[config.mk]
export PLATFORM = ihp-sg13g2
export DESIGN_NAME = seq_fsm_preamble_101_tx
export DESIGN_NICKNAME = d
export VERILOG_FILES = /design/src/rtl/seq_fsm_preamble_101_tx.sv
export SDC_FILE = /design/constraint.sdc
export NUM_CORES = 1
export LEC_CHECK = 0
export BUFFER_PORTS_ARGS = -buffer_cell sg13g2_buf_2
export CORE_AREA = 18 18 81 84
export DETAILED_ROUTE_END_ITERATION = 7
export DIE_AREA = 0 0 99 102
export PLACE_DENSITY = 0.63
export RECOVER_POWER = 50
export SLEW_MARGIN = 5
export SYNTH_ARGS = -nofsm -noshare
export SYNTH_HDL_FRONTEND = slang
export SYNTH_SLANG_ARGS = --single-unit
[constraint.sdc]
create_clock -name clk -period 1.2 [get_ports clk]
set_clock_uncertainty 0.1 [all_clocks]
set_input_delay 0 -clock clk [delete_from_list [all_inputs] [get_ports clk]]
set_output_delay 0 -clock clk [all_outputs]
set_load 0.01 [all_outputs]
[src/rtl/seq_fsm_preamble_101_tx.sv]
// Serial frame transmitter for the "101" sequence-detect link.
// A word accepted over valid/ready is sent as preamble 1,0,1, then the payload
// MSB-first, then a single 0 gap bit that keeps back-to-back preambles distinct.
// out/out_valid are registered from the next-state values, so they describe the
// registered state with no combinational path from in_* to the serial line.
module seq_fsm_preamble_101_tx #(
    parameter int NBITS = 8
) (
    input  logic             clk,
    input  logic             reset,
    input  logic             in_valid,
    output logic             in_ready,
    input  logic [NBITS-1:0] in_data,
    output logic [1:0]       state,
    output logic             out,
    output logic             out_valid
);

    // Counter covers both the 3 preamble bits and the NBITS payload bits.
    localparam int CW = $clog2((NBITS > 3) ? NBITS : 3);

    localparam logic [CW-1:0] CNT_ZERO      = CW'(0);
    localparam logic [CW-1:0] CNT_ONE       = CW'(1);
    localparam logic [CW-1:0] CNT_PRE_LAST  = CW'(2);
    localparam logic [CW-1:0] CNT_DATA_LAST = CW'(NBITS - 1);

    typedef enum logic [1:0] {
        S_IDLE = 2'd0,
        S_PRE  = 2'd1,
        S_DATA = 2'd2,
        S_GAP  = 2'd3
    } state_t;

    state_t           state_q, state_d;
    logic [CW-1:0]    cnt_q, cnt_d;
    logic [NBITS-1:0] shreg_q, shreg_d;
    logic             out_q, out_d;
    logic             out_valid_q, out_valid_d;

    // Next-state, counter and shift-register update for the frame sequencer.
    always_comb begin
        state_d = state_q;
        cnt_d   = cnt_q;
        shreg_d = shreg_q;
        case (state_q)
            S_IDLE: begin
                if (in_valid) begin
                    state_d = S_PRE;
                    cnt_d   = CNT_ZERO;
                    shreg_d = in_data;
                end else begin
                    state_d = S_IDLE;
                end
            end
            S_PRE: begin
                if (cnt_q == CNT_PRE_LAST) begin
                    state_d = S_DATA;
                    cnt_d   = CNT_ZERO;
                end else begin
                    cnt_d = cnt_q + CNT_ONE;
                end
            end
            S_DATA: begin
                if (cnt_q == CNT_DATA_LAST) begin
                    state_d = S_GAP;
                    cnt_d   = CNT_ZERO;
                end else begin
                    cnt_d   = cnt_q + CNT_ONE;
                    shreg_d = shreg_q << 1;
                end
            end
            S_GAP: begin
                state_d = S_IDLE;
                cnt_d   = CNT_ZERO;
            end
            default: begin
                state_d = S_IDLE;
                cnt_d   = CNT_ZERO;
                shreg_d = '0;
            end
        endcase
    end

    // Line value and valid flag for the state being entered, so the flops hold them.
    always_comb begin
        out_d       = 1'b0;
        out_valid_d = 1'b0;
        case (state_d)
            S_IDLE: begin
                out_d       = 1'b0;
                out_valid_d = 1'b0;
            end
            S_PRE: begin
                out_d       = (cnt_d != CNT_ONE);
                out_valid_d = 1'b1;
            end
            S_DATA: begin
                out_d       = shreg_d[NBITS-1];
                out_valid_d = 1'b1;
            end
            S_GAP: begin
                out_d       = 1'b0;
                out_valid_d = 1'b0;
            end
            default: begin
                out_d       = 1'b0;
                out_valid_d = 1'b0;
            end
        endcase
    end

    // State register with synchronous reset; reset aborts any frame in flight.
    always_ff @(posedge clk) begin
        if (reset) begin
            state_q     <= S_IDLE;
            cnt_q       <= CNT_ZERO;
            shreg_q     <= '0;
            out_q       <= 1'b0;
            out_valid_q <= 1'b0;
        end else begin
            state_q     <= state_d;
            cnt_q       <= cnt_d;
            shreg_q     <= shreg_d;
            out_q       <= out_d;
            out_valid_q <= out_valid_d;
        end
    end

    // Ready is held low while reset is asserted so nothing is handshaken then.
    assign in_ready  = (state_q == S_IDLE) && !reset;
    assign state     = state_q;
    assign out       = out_q;
    assign out_valid = out_valid_q;

endmodule

==> out/metrics.yaml, run 1 <==
cp_slowest_cell: "dfrbpq_1"
seq_area_um2: 737
relSlewSlack: 0.934
ir_drop_mv: 2.76
grt_max_degree: 9
finalNonFillerCells: 137
finalCritPeriodShare: 0.897
grt_pass1_wl_um: 4330
clk_latency_ps: 180
viasPerCell: 5.32
crit_required_ps: 1150
place_ws_ps: 131
cts.htree.levels: 2
worst_setup_path_start_kind: "flip-flop"
fmax_ghz: 0.929
cp_data_arrival_time_ps: 1030
clkTransAtPathRegs_ps: 50
crit_chain: "nand3_1 > nor2b_1 > buf_2 > or3_1 > a21oi_1"
fin_area_mm2: 0.00189
end_kind: "flip-flop"
ys_types: 26
finalHoldViolations: 0
core_area_mm2: 0.00401
setup_viol: 0
final_common_cell: "buf_2"
ios: 16
status: "complete, no violations"
wirelength_um: 2600
postRouteAntennaNets: 0
drive_above_1_share: 0.139
grt_pass1_vias: 713
drv_fanout: 0
syn_inst: 93
cp_max_fo: 7
max_stage_delay_ps: 240
cts_buffers: 5
cts_tree: "built"
dr.pass1.iters: 4
drc: 0
start_util: 0.375
via_count: 729
die-area_mm2: 0.0101
p_per_area_mw_per_mm2: 541
layout_min_cycle_time_ps: 1080
wl_metal4_um: 84
tightest_slew_ps: 166
hp-class: "primary input to flip-flop"
die_h_um: 102
cts-root-buf: "buf_2"
gp_congestion: 0.492
yosysSeqAreaShare: 0.489
grt-ovfl-total: 0
maxCapViolCount: 0
synth_top_cell_area_share: 0.489
final_cell_mix: "buf_2 (16), tiehi (15), dfrbpq_1 (14)"
synth_area_leader_cell: "dfrbpq_1"
antenna_cells: 0
critPathTopFamily: "simple AND/OR/NAND/NOR gates"
tap_cells: 0
rsz0062_at_grt: "no"
wl_metal3_um: 1090
drv_slew: 0
yosys-top-cells-area: "dfrbpq_1 (49%), a21oi_1 (6.6%), a22oi_1 (5.8%), nand2_1 (4.3%), o21ai_1 (3.6%)"
leakagePower_nw: 138
syn-cell-area_mm2: 0.00150
cts.sinks: 15
drt-initial-drc-count: 100
fin_ws_ps: 124
syn2layout_area_growth_pct: 25.6
port_buffers: 15
grt_usage: 0.0420
final_core_util: 0.471
wl_per_cell_um: 19.0
avgSynthCellArea_um2: 16.2
hpwl_um: 2050
multi_input_area_um2: 650
ys_ff_latch: 15
timing.setup.tns_ps: 0
antenna_found_initial: 0
cts_buffer_depth: 2
ys_warn_count: 1
postPlaceCellArea_mm2: 0.00170
criticalPathCategory: "flip-flop to flip-flop"
synth_top_flop_cell: "dfrbpq_1"
die_w_um: 99
wl_metal2_um: 1430
worst-path-buf-inv: 1
num-fill-cells: 254
numPlacedInstances: 122
nets: 149
row_count: 17
flip-flops by register name (all words and copies together) (netlist names):
signal / cells
shreg_q: 8
cnt_q: 3
state: 2
out: 1
out_valid: 1
worst register-to-register path, delay by kind of cell (launching register included):
family,cells,stage delay (ps)
flops,1,240
simple gates,3,410
buf+inv,1,110
compound gates,1,80
what timing repair did:
action	CTS	global route
endpoints found under the hold margin	11	0
resized for setup	0	1
hold buffers	9	0
setup endpoints to repair	0	1
setup buffers	0	0
path summary, 6_finish.rpt:
check / start / to / slack, ps / depth (start not counted)
min reg2reg: shreg_q[5]$_SDFFE_PP0P_ / shreg_q[5]$_SDFFE_PP0P_ / 250 / 2
max: cnt_q[2]$_SDFF_PP0_ / shreg_q[0]$_SDFFE_PP0P_ / 120 / 5
max reg2reg: cnt_q[2]$_SDFF_PP0_ / shreg_q[0]$_SDFFE_PP0P_ / 120 / 5
min: in_data[7] / shreg_q[7]$_SDFF_PP0_ / 20 / 4
area by class of cell:
| type | instances | share of cell area |
|---|---|---|
| flip-flops and latches | 15 | 0.390 |
| multi-input cells | 67 | 0.344 |
| repair buffers | 31 | 0.173 |
| tie cells | 15 | 0.0576 |
| clock buffers | 5 | 0.0240 |
| inverters | 3 | 0.00865 |
| clock inverters | 1 | 0.00288 |
metrics by stage:
step / power, W / hold WS, ps
after floorplan: 0.000791 / -64.1
after global placement: 0.000819 / 71.6
after detailed placement: 0.000820 / 74.5
after CTS: 0.00103 / 14.4
after global routing: 0.00107 / 4.40
final: 0.00102 / 19.1
synthesized netlist by cell type, types with 2 or more instances:
cell      number
a21oi_1       11
a221oi_1       2
a22oi_1        8
and2_1         2
buf_2          3
buf_8          2
dfrbpq_1      15
inv_1          3
nand2_1        9
nand2b_1       4
nand3_1        2
nand3b_1       3
nor2_1         7
nor2b_1        2
nor3_1         2
o21ai_1        6
or2_1          2
or3_1          2
cells by family (layout without fill, tap and decap cells):
logic type	after synthesis	count (layout)	share of synthesized area
mux	1	1	0.0133
compound gates	27	27	0.180
buf+inv	10	40	0.0748
other cells	1	15	0.00483
simple gates	38	38	0.229
xor+xnor	1	1	0.00965
flops	15	15	0.489
per-layer routing:
layer	GRT usage	vias to the layer above	part of all wire
Metal1	-	411	-
Metal4	0	0	0.032
Metal5	0	-	0
Metal2	0.115	297	0.55
Metal3	0.0591	21	0.42
power breakdown:
part / internal, W / switching (W) / total, W
sequential: 0.000706 / 0.0000103 / 0.000717
clock: 0.0000846 / 0.000109 / 0.000194
combinational: 0.0000560 / 0.0000546 / 0.000111
total: 0.000847 / 0.000174 / 0.00102
Note: power is estimated with default switching activity, not from simulation.
==> run 2: changes to the inputs <==
--- a/config.mk
+++ b/config.mk
@@ -6,9 +6,9 @@
 export NUM_CORES = 1
 export LEC_CHECK = 0
 export BUFFER_PORTS_ARGS = -buffer_cell sg13g2_buf_2
-export CORE_AREA = 18 18 81 84
+export CORE_AREA = 24 24 87 90
 export DETAILED_ROUTE_END_ITERATION = 7
-export DIE_AREA = 0 0 99 102
+export DIE_AREA = 0 0 111 114
 export PLACE_DENSITY = 0.63
 export RECOVER_POWER = 50
 export SLEW_MARGIN = 5
==> run 2 against run 1 <==
Global-route usage down 1.1 points. Via count down 0.14%. Critical endpoint unchanged. Sequential power about the same. Maximum frequency down 3.2%. Final area unchanged.
==> out/metrics.yaml, run 2 (synthesis results as in run 1) <==
drc: 0  # unchanged
max_stage_delay_ps: 280  # +40 ps
cp_slowest_cell: "dfrbpq_1"
antenna_cells: 0  # unchanged
cts_tree: "built"
finalNonFillerCells: 137  # unchanged
wirelength_um: 2690  # +3.3%
layout_min_cycle_time_ps: 1110  # +35.4 ps
finalCritPeriodShare: 0.926  # +0.0295
wl_metal3_um: 1180  # +8.2%
hpwl_um: 2040  # -0.66%
postPlaceCellArea_mm2: 0.00169  # -0.43%
row_count: 16  # -1
cp_max_fo: 8  # +1
fmax_ghz: 0.900  # -3.2%
tap_cells: 0  # unchanged
drive_above_1_share: 0.139  # unchanged
grt_pass1_wl_um: 4160  # -4.0%
die_h_um: 114  # +12%
drt-initial-drc-count: 75  # -25%
grt_pass1_vias: 716  # +0.42%
grt-ovfl-total: 0  # unchanged
tightest_slew_ps: 171  # +5.63 ps
largest_register_ffs: 8  # unchanged
num-fill-cells: 237  # -6.7%
die_w_um: 111  # +12%
cts_buffers: 5  # unchanged
start_util: 0.396  # +0.0204
timing.setup.tns_ps: 0  # unchanged
hp-class: "primary input to flip-flop"
antenna_found_initial: 0  # unchanged
wl_metal2_um: 1450  # +1.8%
cp_data_arrival_time_ps: 1070  # +40 ps
clk_latency_ps: 190  # about the same
wl_per_cell_um: 19.6  # +3.3%
nets: 149  # unchanged
drv_slew: 0  # unchanged
postRouteAntennaNets: 0  # unchanged
crit_chain: "nand3_1 > nor2b_1 > buf_2 > or3_1 > a21oi_1"
ios: 16  # unchanged
drv_fanout: 0  # unchanged
cts_buffer_depth: 2  # unchanged
cts-root-buf: "buf_2"
core_area_mm2: 0.00380  # -5.2%
numPlacedInstances: 121  # -0.82%
leakagePower_nw: 127  # -8.3%
setup_viol: 0  # unchanged
maxCapViolCount: 0  # unchanged
cts.sinks: 15  # unchanged
final_common_cell: "buf_2"
die-area_mm2: 0.0127  # +25%
largest-register: "shreg_q"
port_buffers: 15  # unchanged
viasPerCell: 5.31  # -0.14%
grt_max_degree: 9  # unchanged
relSlewSlack: 0.932  # -0.00225
worst-path-buf-inv: 1  # unchanged
status: "complete, no violations"
grt_usage: 0.0315  # -0.0106
via_count: 728  # -0.14%
worst_setup_path_start_kind: "flip-flop"
wl_metal4_um: 55  # -35%
gp_congestion: 0.492  # -0.10%
dr.pass1.iters: 4  # unchanged
clkTransAtPathRegs_ps: 50  # about the same
fin_area_mm2: 0.00189  # unchanged
top_layer_used: "Metal4"
criticalPathCategory: "flip-flop to flip-flop"
final_cell_mix: "buf_2 (17), dfrbpq_1 (15), tiehi (15)"
p_per_area_mw_per_mm2: 543  # +0.39%
fin_hold_ws_ps: 20.2  # +1.11 ps
rsz0062_at_grt: "no"
finalHoldViolations: 0  # unchanged
end_kind: "flip-flop"
ir_drop_mv: 2.84  # +3.0%
syn2layout_area_growth_pct: 25.6  # unchanged
crit_required_ps: 1160  # about the same
critPathTopFamily: "simple AND/OR/NAND/NOR gates"
cts.htree.levels: 2  # unchanged
## run 2: cell types whose count changed in the layout (fill, tap and decap cells not counted)
cell,previous run,this run
dfrbpq_1,14,15
buf_2,16,17
buf_1,11,10
dfrbpq_2,1,0
## run 2: area by class of cell
type                            instances  area, um2  share of cell area
Timing Repair Buffer                   31        328               0.174
Clock inverter                          1       5.44             0.00288
Multi-Input combinational cell         67        650               0.344
Tie cell                               15        109              0.0576
Clock buffer                            5       45.4              0.0240
Inverter                                3       16.3             0.00865
Sequential cell                        15        735               0.389
## run 2: metal layers
layer   track usage  vias to the layer above
Metal5            0                        -
Metal4            0                        0
Metal3       0.0475                       18
Metal2       0.0833                      302
Metal1            -                      408
## run 2: worst min-delay path, stage by stage
cell and delay [ps]:
buf_2 60, and3_1 80, a221oi_1 90, nor2_1 50
## run 2: worst paths after layout
path / slack (ps) / cells after the start / startpoint / end
worst max-delay path: 90 / 5 / cnt_q[1]$_SDFF_PP0_ / shreg_q[0]$_SDFFE_PP0P_
worst min-delay path: 20 / 4 / in_data[7] / shreg_q[7]$_SDFF_PP0_
worst max register to register: 90 / 5 / cnt_q[1]$_SDFF_PP0_ / shreg_q[0]$_SDFFE_PP0P_
worst min register to register: 240 / 2 / shreg_q[2]$_SDFFE_PP0P_ / shreg_q[2]$_SDFFE_PP0P_
## run 2: power breakdown
part	total, W	switching, W	internal [W]
registers	0.000717	0.0000113	0.000706
logic	0.000107	0.0000517	0.0000557
clock network	0.000201	0.000116	0.0000848
total	0.00103	0.000179	0.000846
## run 2: what timing repair did
item	CTS	global route
gates resized for setup	0	1
hold endpoints to repair	12	0
setup buffers	0	1
hold buffers	9	0
endpoints found under the setup margin	0	7
## run 2: through the flow
step / utilization / power [W] / setup WS, ps
final: 0.497 / 0.00103 / 88.5
after CTS: 0.497 / 0.00104 / 63.3
after floorplan: - / 0.000791 / 178
after global routing: 0.497 / 0.00107 / 5.43
after detailed placement: 0.445 / 0.000818 / 82.6
after global placement: 0.445 / 0.000817 / 92.6
